## src/rtl/alu_result_skid.sv

```systemverilog
// -----------------------------------------------------------------------------
// alu_result_skid
//   Registered output stage behind the combinational ALU. Each beat carries the
//   ALU result (y, zero) and a destination tag, and moves under a valid/ready
//   handshake. A two-entry skid buffer (main + skid register) gives one beat per
//   cycle while keeping in_ready a pure register output. The stage also counts
//   accepted results and zero results, and latches a sticky error when the
//   ALU zero flag disagrees with the result value.
//
// Ports
//   clk, rst                       clock, asynchronous active-high reset
//   in_valid/in_ready              upstream handshake (in_ready registered)
//   in_y, in_zero, in_tag          incoming beat
//   out_valid/out_ready            downstream handshake (out_valid registered)
//   out_y, out_zero, out_tag       registered beat (main register)
//   cnt_clr                        synchronous clear of counters and err_zero
//   accept_cnt                     accepted beats, wraps
//   zero_cnt                       accepted beats with in_zero=1, saturates
//   err_zero                       sticky zero-flag inconsistency
// -----------------------------------------------------------------------------
module alu_result_skid #(
   parameter int WIDTH = 32,
   parameter int TAG_W = 5,
   parameter int CNT_W = 16
) (
   input  logic             clk,
   input  logic             rst,
   input  logic             in_valid,
   output logic             in_ready,
   input  logic [WIDTH-1:0] in_y,
   input  logic             in_zero,
   input  logic [TAG_W-1:0] in_tag,
   output logic             out_valid,
   input  logic             out_ready,
   output logic [WIDTH-1:0] out_y,
   output logic             out_zero,
   output logic [TAG_W-1:0] out_tag,
   input  logic             cnt_clr,
   output logic [CNT_W-1:0] accept_cnt,
   output logic [CNT_W-1:0] zero_cnt,
   output logic             err_zero
);

   typedef struct packed {
      logic [WIDTH-1:0] y;
      logic             zero;
      logic [TAG_W-1:0] tag;
   } beat_t;

   typedef enum logic [1:0] {
      EMPTY = 2'd0,
      ONE   = 2'd1,
      FULL  = 2'd2
   } state_t;

   state_t state, state_nxt;
   beat_t  main_q, skid_q, in_beat;
   logic   in_fire, out_fire;
   logic   load_main_in, load_main_skid, load_skid;

   assign in_beat   = {in_y, in_zero, in_tag};
   assign out_valid = (state != EMPTY);
   assign in_fire   = in_valid & in_ready;
   assign out_fire  = out_valid & out_ready;

   assign out_y     = main_q.y;
   assign out_zero  = main_q.zero;
   assign out_tag   = main_q.tag;

   // ---------------------------------------------------------------------------
   // Next-state / register-load decode
   // ---------------------------------------------------------------------------
   always_comb begin
      state_nxt      = state;
      load_main_in   = 1'b0;
      load_main_skid = 1'b0;
      load_skid      = 1'b0;
      case (state)
         EMPTY: begin
            if (in_fire) begin
               state_nxt    = ONE;
               load_main_in = 1'b1;
            end
         end
         ONE: begin
            if (in_fire && out_fire) begin
               load_main_in = 1'b1;
            end else if (in_fire) begin
               // Downstream stalled: park the new beat behind the main entry.
               state_nxt = FULL;
               load_skid = 1'b1;
            end else if (out_fire) begin
               state_nxt = EMPTY;
            end
         end
         FULL: begin
            // in_ready is low here, so in_fire cannot occur.
            if (out_fire) begin
               state_nxt      = ONE;
               load_main_skid = 1'b1;
            end
         end
         default: state_nxt = EMPTY;
      endcase
   end

   // ---------------------------------------------------------------------------
   // State, registered in_ready and data registers
   // ---------------------------------------------------------------------------
   // in_ready is held low through reset and only rises on the first edge after
   // release, so it is not simply (state != FULL).
   always_ff @(posedge clk or posedge rst) begin
      if (rst) begin
         state    <= EMPTY;
         in_ready <= 1'b0;
         main_q   <= '0;
         skid_q   <= '0;
      end else begin
         state    <= state_nxt;
         in_ready <= (state_nxt != FULL);
         if (load_main_in) begin
            main_q <= in_beat;
         end else if (load_main_skid) begin
            main_q <= skid_q;
         end
         if (load_skid) begin
            skid_q <= in_beat;
         end
      end
   end

   // ---------------------------------------------------------------------------
   // Statistics; cnt_clr takes priority over a same-cycle accept
   // ---------------------------------------------------------------------------
   always_ff @(posedge clk or posedge rst) begin
      if (rst) begin
         accept_cnt <= '0;
         zero_cnt   <= '0;
         err_zero   <= 1'b0;
      end else if (cnt_clr) begin
         accept_cnt <= '0;
         zero_cnt   <= '0;
         err_zero   <= 1'b0;
      end else if (in_fire) begin
         accept_cnt <= accept_cnt + 1'b1;
         if (in_zero && (zero_cnt != {CNT_W{1'b1}})) begin
            zero_cnt <= zero_cnt + 1'b1;
         end
         if (in_zero != (in_y == {WIDTH{1'b0}})) begin
            err_zero <= 1'b1;
         end
      end
   end

endmodule

```

## config.mk

```make
export PLATFORM = ihp-sg13g2
export DESIGN_NAME = alu_result_skid
export DESIGN_NICKNAME = d
export VERILOG_FILES = /design/src/rtl/alu_result_skid.sv
export SDC_FILE = /design/constraint.sdc
export NUM_CORES = 1
export LEC_CHECK = 0
export ABC_AREA = 1
export BUFFER_PORTS_ARGS = -buffer_cell sg13g2_buf_2
export CORE_UTILIZATION = 25
export DETAILED_ROUTE_END_ITERATION = 8
export PLACE_DENSITY_LB_ADDON = 0.15
export SYNTH_ARGS = -nofsm -noshare
export SYNTH_HDL_FRONTEND = slang
export SYNTH_SLANG_ARGS = --single-unit
```

## constraint.sdc

```tcl
create_clock -name clk -period 2.4 [get_ports clk]
set_input_delay 0 -clock clk [delete_from_list [all_inputs] [get_ports clk]]
set_output_delay 0 -clock clk [all_outputs]
set_load 0.1 [all_outputs]
```

Yosys cells after proc, flatten, opt, wreduce, memory -nomap -nowiden
Cells that the tools add are included.
{"block": "word_totals", "output_inout_bits": 73, "regBits": 112, "elab_cells": 54, "inputBits": 43}
{"block": "classes", "bitwise": 2, "muxes": 23, "n_reduce_logical": 11, "add_sub_neg": 2, "eq_ne": 5}
{"op": "$mux W16", "count": 5}
{"op": "$mux W38", "count": 2}
{"op": "$add A16 B1 Y16 const B", "count": 2}
{"op": "$logic_not A32 Y1", "count": 1}
{"op": "$ne A16 B16 Y1 const B", "count": 1}
{"op": "$mux W2", "count": 5}
{"op": "$reduce_bool A2 Y1", "count": 5}
{"op": "$mux W1", "count": 9}
{"op": "$pmux W2 S3", "count": 1}
{"op": "$reduce_and A2 Y1", "count": 2}
{"op": "$and A1 B1 Y1", "count": 2}
{"op": "$eq A2 B1 Y1 const B", "count": 1}
{"op": "$eq A2 B2 Y1 const B", "count": 1}
{"op": "$logic_and A1 B1 Y1", "count": 2}
{"op": "$logic_not A2 Y1", "count": 1}
{"op": "$ne A2 B2 Y1 const B", "count": 1}
{"op": "$pmux W1 S2", "count": 1}
{"op": "$ne A1 B1 Y1", "count": 1}

Logic depth before layout (Yosys ltp)
Gate-level depths: netlist of the first run.
{"block": "depth", "ltp_word": 7, "depth_mapped": 14, "depth_no_buf": 14}

Worst setup path after synthesis of the first run
Ideal clock, no wire load.
{"block": "synth_timing", "path_kind": "flip-flop to flip-flop", "startpoint": "register zero_cnt[1]", "endpoint": "register zero_cnt[3]", "path_stages_with_launch": 13, "setup_time_ns": 0.121, "path_buffers": 2, "t_required_ns": 2.279, "period_less_slack_ns": 2.023, "t_arrival_ns": 1.902, "slack_ns": 0.377, "cell_sequence": "dfrbpq_1 nand2_2 nor3_2 nand4_1 nor3_2 nand4_1 nor3_2 nand3_1 buf_4 nand2_2 buf_8 nand3_1 nand2_1"}
{"block": "synth_via", "elab_chain_cells": 4, "elab_cells_between_ends": 8, "cone_classes": "1 x add/sub; 1 x eq/ne; 3 x mux; 3 x reduce/logical"}
{"element": "start, declared", "line": "40", "source": "output logic [CNT_W-1:0] zero_cnt,"}
{"element": "start signal, assigned", "line": "147", "source": "zero_cnt <= zero_cnt + 1'b1;"}
{"element": "$add A16 B1 Y16 or $ne A16 B16 Y1 (tied branches)", "line": "147, 146"}
{"element": "$mux W16 or $logic_and A1 B1 Y1 (tied branches)", "line": "146", "source": "if (in_zero && (zero_cnt != {CNT_W{1'b1}})) begin"}
{"element": "$mux W16 or $reduce_bool A2 Y1 (tied branches)"}
{"element": "$mux W16 or $reduce_and A2 Y1 (tied branches)"}
Several ways; a longest one is shown, not always the timed one. The select of a mux whose other input is x is not followed.
A chain may end at the register's enable or synchronous reset.

Worst setup path after layout of the first run
{"block": "layout_timing", "startpoint": "register zero_cnt[1]", "endpoint": "register zero_cnt[1]"}
Same word-level chain as after synthesis.

==> results.yml, run 1 <==
run_status:
  outcome: "finished, violations left"
  violations: "max-fanout violations"
synth:
  netlist_area_mm2: 0.00904
  syn_nets: 554
  ys_ff_latch: 112
  netlist.area_leader.share_pct: 60.7
  yosysWarnings: 1
  syn_inst: 511
  synth_seq_area_share_pct: 60.7
  synthTopCellsByArea: "dfrbpq_1 (61%), inv_1 (4.9%), mux2_1 (4.6%)"
  synth_top_cell_by_area: "dfrbpq_1"
  avgSynthCellArea_um2: 17.7
  synth.distinct_cells: 26
global_route:
  grtUsageTotal_pct: 5.44
  grt_pass1_vias: 4650
  grt_first_pass_wirelength_mm: 31.5
  antenna_found_initial: 0
  grt_max_degree: 17
  grt_overflow: 0
worst_setup_path:
  reg2reg_depth: 12
  r2r_end: "zero_cnt[1]$_DFFE_PP0P_"
  cp-start-kind: "flop"
  crit_start: "zero_cnt[1]$_DFFE_PP0P_"
  critical-path-top-delay-family: "simple AND/OR/NAND/NOR gates"
  worst-path-max-fanout: 8
  worstPathRequired_ns: 2.57
  crit_type: "flop to flop"
  max_stage_delay_ns: 0.27
  rr_startpoint: "zero_cnt[1]$_DFFE_PP0P_"
  worstPathCellList: "nand2_2, nor3_2, nand4_1, nor3_2, nand4_1, nor3_2, nand3_1, buf_1, buf_1, nand2_1, nand2_1, a21oi_1"
  cp_num_buf_inv: 2
  cp.arrival_ns: 2.26
  r2r_slack_ns: 0.31
  crit_path_top_delay_cell: "nand4_1"
  end_kind: "flop"
  crit_top_cell: "nor3_2"
placement:
  place_congestion: 0.495
  dp_cells: 656
  io_buffers: 115
  dpl.hpwl_mm: 15.9
sta:
  fanout_violations: 1
  worst_pin_slew_ns: 0.362
  period_minus_slack_ns: 2.09
  rsz0062_at_grt: "no"
  hold_violations: 0
  fmax_mhz: 478
  finalCritPeriodShare_pct: 87.1
  skew_ns: 0.0162
  finalSetupTns_ns: 0
  slew_violations: 0
  relSlewSlack_pct: 85.6
  setup_viol: 0
die:
  dieArea_mm2: 0.0507
  core_mm2: 0.0351
  fp.dieH_um: 225
  ios: 116
  rows: 49
  die_x_um: 225
  start_util_pct: 25.7
  taps: 0
cells_and_area:
  final_cells: 713
  diodes: 0
  nets: 758
  area_growth_pct: 28.9
  drive_gt1_share_pct: 20.3
  fillCellCount: 2281
clock_network:
  postCtsSetupBuffers: 0
  clkSinkCount: 112
  htreeDepth: 4
  numCtsBuffers: 17
  cts_buffer_depth: 2
  cts_tree: "built"
  clk_pin_slew_ns: 0.03
  clk_latency_ns: 0.31
  clockRootBuffer: "buf_8"
min_path:
  min_to: "accept_cnt[0]$_DFFE_PP0P_"
  hp-start: "in_valid"
  hold_path_depth: 3
  hold_path_class: "primary input to flop"
detailed_routing:
  drc: 0
  drtAntennaViolNets: 0
  avgViaCountPerCell: 5.74
  avgRoutedWirePerCell_um: 28.1
  drt-total-wl_mm: 20.0
  vias: 4091
  drt_first_pass_iters: 5
  drt_iter0_markers: 132
job:
  maxCapViolCount: 0
pwr:
  powerDensity_mw_per_mm2: 604
  power.leakage_nw: 1540
  ir_worst_vdd_uv: 4610
synthesized netlist by cell type:
library cell,n
inv_1,82
o21ai_1,45
nand2_2,3
buf_8,2
nor2_2,1
or2_2,1
and2_1,6
nor3_1,18
dfrbpq_1,112
a22oi_1,38
nand3_1,19
mux2_1,23
buf_1,19
nor4_1,8
nand4_1,8
nand2b_1,5
and3_1,2
inv_4,2
buf_4,3
a21oi_1,28
and4_1,1
nor2b_1,4
nor3_2,3
nand2_1,32
xnor2_1,1
nor2_1,45
worst min-delay path, stage by stage:
cell     delay [ns]
buf_2          0.06
nand2_1        0.14
a21oi_1        0.11
cell type report:
cell class	instances	area, µm²	area share, %
repair buffers	209	2090	18.0
inverters	84	468	4.02
clock buffers	17	749	6.43
multi-input cells	291	2860	24.5
flip-flops and latches	112	5490	47.1
where the power goes:
part           internal, W  switching [W]
logic             0.000477        0.00147
clock network     0.000999       0.000531
registers          0.00336       0.000195
total              0.00483        0.00220
registers in the layout, indices dropped and copies added (netlist names):
name,count
out_y,32
err_zero,1
state,2
out_tag,5
zero_cnt,16
out_zero,1
accept_cnt,16
in_ready,1
skid_q,38
per-layer routing:
metal | wire length, µm | share of wire, % | vias up | track usage [%]
Metal5 | 0 | 0 | - | 0
Metal2 | 10500 | 52 | 1860 | 12.9
Metal1 | - | - | 2203 | -
Metal3 | 9430 | 47 | 28 | 9.22
Metal4 | 111 | 0.55 | 0 | 0
worst max path at each step:
stage	depth (start not counted)	end	slack (ns)
2_1_floorplan	1	accept_cnt[0]$_DFFE_PP0P_	0.27
3_3_place_gp	12	zero_cnt[4]$_DFFE_PP0P_	0.42
3_5_place_dp	12	zero_cnt[4]$_DFFE_PP0P_	0.31
4_1_cts	12	zero_cnt[1]$_DFFE_PP0P_	0.31
5_1_grt	12	zero_cnt[1]$_DFFE_PP0P_	0.07
6_report	12	zero_cnt[1]$_DFFE_PP0P_	0.31
cells in the final DEF, fill, tap and decap left out, types with 3 or more instances in the layout:
master	count
a22oi_1	38
o21ai_1	45
nand2_2	3
buf_2	118
dfrbpq_1	112
nand4_1	8
nor2_1	45
inv_1	82
nand3_1	19
nand2b_1	5
mux2_1	23
nor2b_1	4
buf_1	51
and2_1	6
nor3_1	18
nand2_1	32
nor4_1	8
buf_16	16
nor3_2	3
a21oi_1	28
dlygate4sd3_1	40
kinds of logic (layout without fill, tap and decap cells):
kind of cell	Yosys count	after routing	share of synthesized area (%)
compound gates	111	111	11.9
xor+xnor	1	1	0.161
flops	112	112	60.7
simple gates	156	156	14.9
buf+inv	108	310	7.71
mux	23	23	4.62
stage by stage:
stage / hold WS [ns] / power [W] / utilization (%) / setup slack [ns] / cell area (µm²)
after floorplan: 0.0996 / 0.00505 / - / 0.270 / 9040
after global placement: 0.185 / 0.00550 / 29.2 / 0.417 / 10300
after CTS: 0.0334 / 0.00711 / 33.2 / 0.307 / 11700
final: 0.0448 / 0.00703 / 33.2 / 0.310 / 11700
after global routing: 0.0689 / 0.00734 / 33.2 / 0.0686 / 11700
after detailed placement: 0.184 / 0.00551 / 29.2 / 0.313 / 10300
timing repair:
| item | 4_1_cts | 5_1_grt |
|---|---|---|
| hold endpoints to repair | 83 | 0 |
| gates resized for setup | 0 | 0 |
| hold buffers | 40 | 0 |
Note: power is estimated with default switching activity, not from simulation.
==> run 2, diff against run 1 <==
--- a/config.mk
+++ b/config.mk
@@ -7,6 +7,8 @@
 export LEC_CHECK = 0
 export ABC_AREA = 1
 export BUFFER_PORTS_ARGS = -buffer_cell sg13g2_buf_2
+export CELL_PAD_IN_SITES_DETAIL_PLACEMENT = 2
+export CELL_PAD_IN_SITES_GLOBAL_PLACEMENT = 2
 export CORE_UTILIZATION = 25
 export DETAILED_ROUTE_END_ITERATION = 8
 export PLACE_DENSITY_LB_ADDON = 0.15
==> constraint.sdc (replaced) <==
create_clock -name clk -period 2.5 [get_ports clk]
set_input_delay 0 -clock clk [delete_from_list [all_inputs] [get_ports clk]]
set_output_delay 0 -clock clk [all_outputs]
set_load 0.1 [all_outputs]
==> run 2 against run 1 <==
  * Final area increased by 0.12%
  * Critical path type unchanged
  * Maximum frequency decreased by 2.8%
  * Critical endpoint is now zero_cnt[5]$_DFFE_PP0P_
  * The flow still finishes with violations (max-fanout violations)
  * Register-to-register slack improved by 0.04 ns
  * Cell count increased by 0.28%
  * Via count increased by 2.3%
  * Routed wire length increased by 11%
  * Clock power decreased by 3%
==> results.yml, run 2 (synthesized netlist as in run 1, its figures left out) <==
run_status:
  outcome: "finished, violations left"
  violations: "max-fanout violations"
sta:
  setup_viol: 0
  worst_pin_slew_ns: 0.433
  period_minus_slack_ns: 2.15
  relSlewSlack_pct: 82.7
  skew_ns: 0.00426
  finalCritPeriodShare_pct: 86.0
  fanout_violations: 1
  fmax_mhz: 465
  slew_violations: 0
  finalWorstSetupSlack_ns: 0.350
  rsz0062_at_grt: "no"
  finalSetupTns_ns: 0
  hold_violations: 0
worst_setup_path:
  cp.arrival_ns: 2.32
  r2r_slack_ns: 0.35
  worst-path-max-fanout: 8
  crit_type: "flop to flop"
  cp-start-kind: "flop"
  end_kind: "flop"
  worstPathRequired_ns: 2.67
detailed_routing:
  drt_iter0_markers: 98
  avgViaCountPerCell: 5.85
  drt-metal2-wl_mm: 11.4
  drtAntennaViolNets: 0
  drt_first_pass_iters: 4
  route.metal4.wl_um: 18
  drt-total-wl_mm: 22.1
  vias: 4185
  avgRoutedWirePerCell_um: 31.0
  route.metal3.wl_mm: 10.7
  drc: 0
cells_and_area:
  drive_gt1_share_pct: 20.3
  nets: 760
  largest_reg_flops: 38
  diodes: 0
  regMostFlops: "skid_q"
  final_cell_mix: "buf_2 (118), dfrbpq_1 (112), inv_1 (82)"
  fillCellCount: 2406
  mostFrequentLayoutCell: "buf_2"
  design_area_mm2: 0.0117
  area_growth_pct: 29.1
placement:
  dp_slack_ns: 0.283
  place_congestion: 0.511
  post_dp_cell_area_mm2: 0.0102
  dpl.hpwl_mm: 17.1
  io_buffers: 115
clock_network:
  cts_buffer_depth: 2
  clockRootBuffer: "buf_8"
  clkSinkCount: 112
  clk_latency_ns: 0.30
  cts_tree: "built"
  post_cts_resized: 0
  numCtsBuffers: 17
  htreeDepth: 4
  clk_pin_slew_ns: 0.03
die:
  rows: 49
  start_util_pct: 25.7
  core_mm2: 0.0351
  fp.dieH_um: 225
  ios: 116
  dieArea_mm2: 0.0507
  die_x_um: 225
  taps: 0
pwr:
  p_seq_share_pct: 50.4
  power.leakage_nw: 1520
  p_int_w: 0.00464
  power_frac_comb_pct: 27.8
  clockPowerShare_pct: 21.8
  ir_worst_vdd_uv: 5930
  p_sw_share_pct: 31.6
  powerDensity_mw_per_mm2: 582
  switchingPower_w: 0.00215
job:
  maxCapViolCount: 0
min_path:
  hold_path_class: "primary input to flop"
global_route:
  grt_pass1_vias: 4922
  grt_overflow: 0
  antenna_found_initial: 0
  grt_first_pass_wirelength_mm: 34.5
  grt_max_degree: 17
  grtUsageTotal_pct: 5.94
## run 2: cell count changes in the layout (fill, tap and decap cells not counted), sizes merged
cell | previous run | this run
buf | 186 | 188
## run 2: worst paths after layout
kind,from,endpoint,cells after the start
setup / recovery,zero_cnt[1]$_DFFE_PP0P_,zero_cnt[5]$_DFFE_PP0P_,13
hold / removal,in_valid,accept_cnt[0]$_DFFE_PP0P_,3
setup reg to reg,zero_cnt[1]$_DFFE_PP0P_,zero_cnt[5]$_DFFE_PP0P_,13
hold reg to reg,accept_cnt[15]$_DFFE_PP0P_,accept_cnt[15]$_DFFE_PP0P_,1
max in group asynchronous,rst,zero_cnt[10]$_DFFE_PP0P_,5
min in group asynchronous,rst,skid_q[4]$_DFFE_PP0P_,3
## run 2: power groups by stage
stage | sequential [W] | combinational, W | clock [W]
final | 0.00342 | 0.00189 | 0.00148
after global routing | 0.00347 | 0.00201 | 0.00159
after CTS | 0.00343 | 0.00192 | 0.00152
after detailed placement | 0.00344 | 0.00187 | 0
after global placement | 0.00343 | 0.00185 | 0
after floorplan | 0.00439 | 0.000462 | 0
## run 2: critical path: stages (launching register included)
cell and delay (ns):
dfrbpq_1 0.21, nand2_2 0.08, nor3_2 0.14, nand4_1 0.27
nor3_2 0.23, nand4_1 0.16, buf_2 0.11, nor3_2 0.11
nand3_1 0.13, buf_1 0.16, buf_1 0.19, nand2_1 0.09
nand2_1 0.06, a21oi_1 0.07
## run 2: repair_timing
action	in CTS	in global routing
hold endpoints to repair	88	0
endpoints found under the setup margin	0	3
setup buffers	0	4
hold buffers	40	0
## run 2: cell type report
class,instances,area [µm²],share of cell area (%)
flip-flops and latches,112,5490,47.0
multi-input cells,291,2860,24.5
repair buffers,211,2110,18.1
clock buffers,17,749,6.42
inverters,84,468,4.01
## run 2: through the flow
step	hold slack, ns	instances	utilization [%]	power [W]
floorplan	0.0996	511	-	0.00485
global placement	0.180	654	29.1	0.00528
detailed placement	0.188	654	29.1	0.00531
CTS	0.0379	711	33.1	0.00686
global route	0.0697	715	33.2	0.00707
finish	0.0412	715	33.2	0.00679
## run 2: routing by layer
metal   vias to the layer above  GRT usage (%)  part of all wire [%]
Metal5                        -              0                     0
Metal4                        0              0                 0.081
Metal3                        5           10.4                    48
Metal2                     1965           13.7                    52
Metal1                     2215              -                     -
==> run 3, diff against run 2 <==
--- a/config.mk
+++ b/config.mk
@@ -9,6 +9,7 @@
 export BUFFER_PORTS_ARGS = -buffer_cell sg13g2_buf_2
 export CELL_PAD_IN_SITES_DETAIL_PLACEMENT = 2
 export CELL_PAD_IN_SITES_GLOBAL_PLACEMENT = 2
+export CORE_ASPECT_RATIO = 0.75
 export CORE_UTILIZATION = 25
 export DETAILED_ROUTE_END_ITERATION = 8
 export PLACE_DENSITY_LB_ADDON = 0.15
==> run 3 against run 2 <==
  * The flow still finishes with violations (max-fanout violations)
  * First-iteration DRC count did not move
  * Flip-flop and latch count is the same
  * Count of clock-buffer cells in the layout did not move
  * Sequential share of layout area rose by 0.13 points
  * Critical path type unchanged
  * Largest power group unchanged
==> results.yml, run 3 (synthesized netlist as in run 1, its figures left out) <==
run_status:
  outcome: "finished, violations left"
  violations: "max-fanout violations"
placement:
  dp_slack_ns: 0.385
  io_buffers: 115
  dpl.hpwl_mm: 17.4
  dp_cells: 654
  place_congestion: 0.498
cells_and_area:
  nets: 756
  largest_reg_flops: 38
  regMostFlops: "skid_q"
  final_cells: 711
  diodes: 0
  area_growth_pct: 28.7
  final_cell_mix: "buf_2 (116), dfrbpq_1 (112), inv_1 (82)"
  fillCellCount: 2429
  drive_gt1_share_pct: 20.1
  mostFrequentLayoutCell: "buf_2"
detailed_routing:
  drt_first_pass_iters: 4
  drtAntennaViolNets: 0
  drt-total-wl_mm: 22.2
  avgRoutedWirePerCell_um: 31.2
  avgViaCountPerCell: 5.86
  drc: 0
  drt_iter0_markers: 98
  vias: 4168
sta:
  setup_viol: 0
  fanout_violations: 1
  skew_ns: 0.00434
  finalSetupTns_ns: 0
  worst_pin_slew_ns: 0.421
  rsz0062_at_grt: "no"
  finalCritPeriodShare_pct: 84.4
  hold_violations: 0
  finalWorstSetupSlack_ns: 0.391
  fmax_mhz: 474
  relSlewSlack_pct: 83.2
  period_minus_slack_ns: 2.11
  slew_violations: 0
global_route:
  metal4_usage_pct: 0
  grt_first_pass_wirelength_mm: 34.3
  metal2_usage_pct: 14.1
  grt_pass1_vias: 4865
  metal3_usage_pct: 9.97
  top_usage_layer: "Metal2"
  grt_overflow: 0
  grt_max_degree: 17
  grtUsageTotal_pct: 5.90
  antenna_found_initial: 0
worst_setup_path:
  r2r_end: "zero_cnt[1]$_DFFE_PP0P_"
  crit_type: "flop to flop"
  worstPathRequired_ns: 2.68
  reg2reg_depth: 13
  r2r_slack_ns: 0.39
  cp-start-kind: "flop"
  worst-path-max-fanout: 8
  rr_startpoint: "zero_cnt[0]$_DFFE_PP0P_"
  cp.arrival_ns: 2.28
  end_kind: "flop"
clock_network:
  clk_pin_slew_ns: 0.03
  clkSinkCount: 112
  htreeDepth: 4
  post_cts_resized: 0
  numCtsBuffers: 17
  cts_buffer_depth: 2
  clk_latency_ns: 0.30
  cts_tree: "built"
  clockRootBuffer: "buf_8"
job:
  maxCapViolCount: 0
pwr:
  powerDensity_mw_per_mm2: 583
  power.leakage_nw: 1550
  ir_worst_vdd_uv: 5730
min_path:
  hold_path_class: "primary input to flop"
  min_to: "accept_cnt[0]$_DFFE_PP0P_"
  hold_path_depth: 3
  hp-start: "in_valid"
die:
  die_x_um: 255
  ios: 116
  rows: 43
  taps: 0
  core_mm2: 0.0356
  start_util_pct: 25.4
  dieArea_mm2: 0.0508
  fp.dieH_um: 200
run 3: cell count changes in the layout (fill, tap and decap cells not counted):
cell,delta
buf_2,-2
buf_1,-2
run 3: timing repair:
| item | in CTS | in global routing |
|---|---|---|
| hold buffers | 40 | 0 |
| endpoints found under the setup margin | 0 | 0 |
| setup buffers | 0 | 0 |
| endpoints found under the hold margin | 86 | 0 |
run 3: stage by stage:
| stage | util [%] | total power, W | hold WS, ns | area (µm²) |
|---|---|---|---|---|
| after floorplan | - | 0.00485 | 0.0996 | 9040 |
| after detailed placement | 28.8 | 0.00532 | 0.191 | 10200 |
| final | 32.7 | 0.00679 | 0.0515 | 11600 |
| after CTS | 32.7 | 0.00687 | 0.0379 | 11600 |
| after global routing | 32.7 | 0.00707 | 0.0631 | 11600 |
| after global placement | 28.8 | 0.00529 | 0.183 | 10200 |
run 3: critical path: stages, from the launching register on:
cell and delay [ns]:
dfrbpq_1 0.21, nand2_2 0.08, nor3_2 0.16, nand4_1 0.26
nor3_2 0.19, nand4_1 0.12, buf_1 0.14, nor3_2 0.13
nand3_1 0.16, buf_1 0.16, buf_1 0.18, nand2_1 0.09
nand2_1 0.06, a21oi_1 0.06
run 3: final cells by class:
class | instances | area, µm² | area share, %
multi-input combinational | 291 | 2860 | 24.5
clock buffer | 17 | 749 | 6.44
timing repair buffer | 207 | 2080 | 17.8
inverter | 84 | 468 | 4.02
sequential | 112 | 5490 | 47.2
run 3: worst max path at each step:
stage	from	endpoint	slack [ns]	cells past startpoint
2_1_floorplan	rst	accept_cnt[0]$_DFFE_PP0P_	0.37	1
3_3_place_gp	zero_cnt[1]$_DFFE_PP0P_	zero_cnt[1]$_DFFE_PP0P_	0.51	13
3_5_place_dp	zero_cnt[1]$_DFFE_PP0P_	zero_cnt[1]$_DFFE_PP0P_	0.38	13
4_1_cts	zero_cnt[1]$_DFFE_PP0P_	zero_cnt[1]$_DFFE_PP0P_	0.37	13
5_1_grt	zero_cnt[1]$_DFFE_PP0P_	zero_cnt[1]$_DFFE_PP0P_	0.20	13
6_report	zero_cnt[0]$_DFFE_PP0P_	zero_cnt[1]$_DFFE_PP0P_	0.39	13
run 3: power by group:
part | internal [W] | switching [W] | total, W
Clock | 0.000958 | 0.000521 | 0.00148
Combinational | 0.000455 | 0.00143 | 0.00188
Sequential | 0.00322 | 0.000201 | 0.00343
run 3: per-layer routing:
metal | share of wire [%] | wire (µm)
Metal5 | 0 | 0
Metal4 | 0.23 | 50
Metal3 | 47 | 10300
Metal2 | 53 | 11800
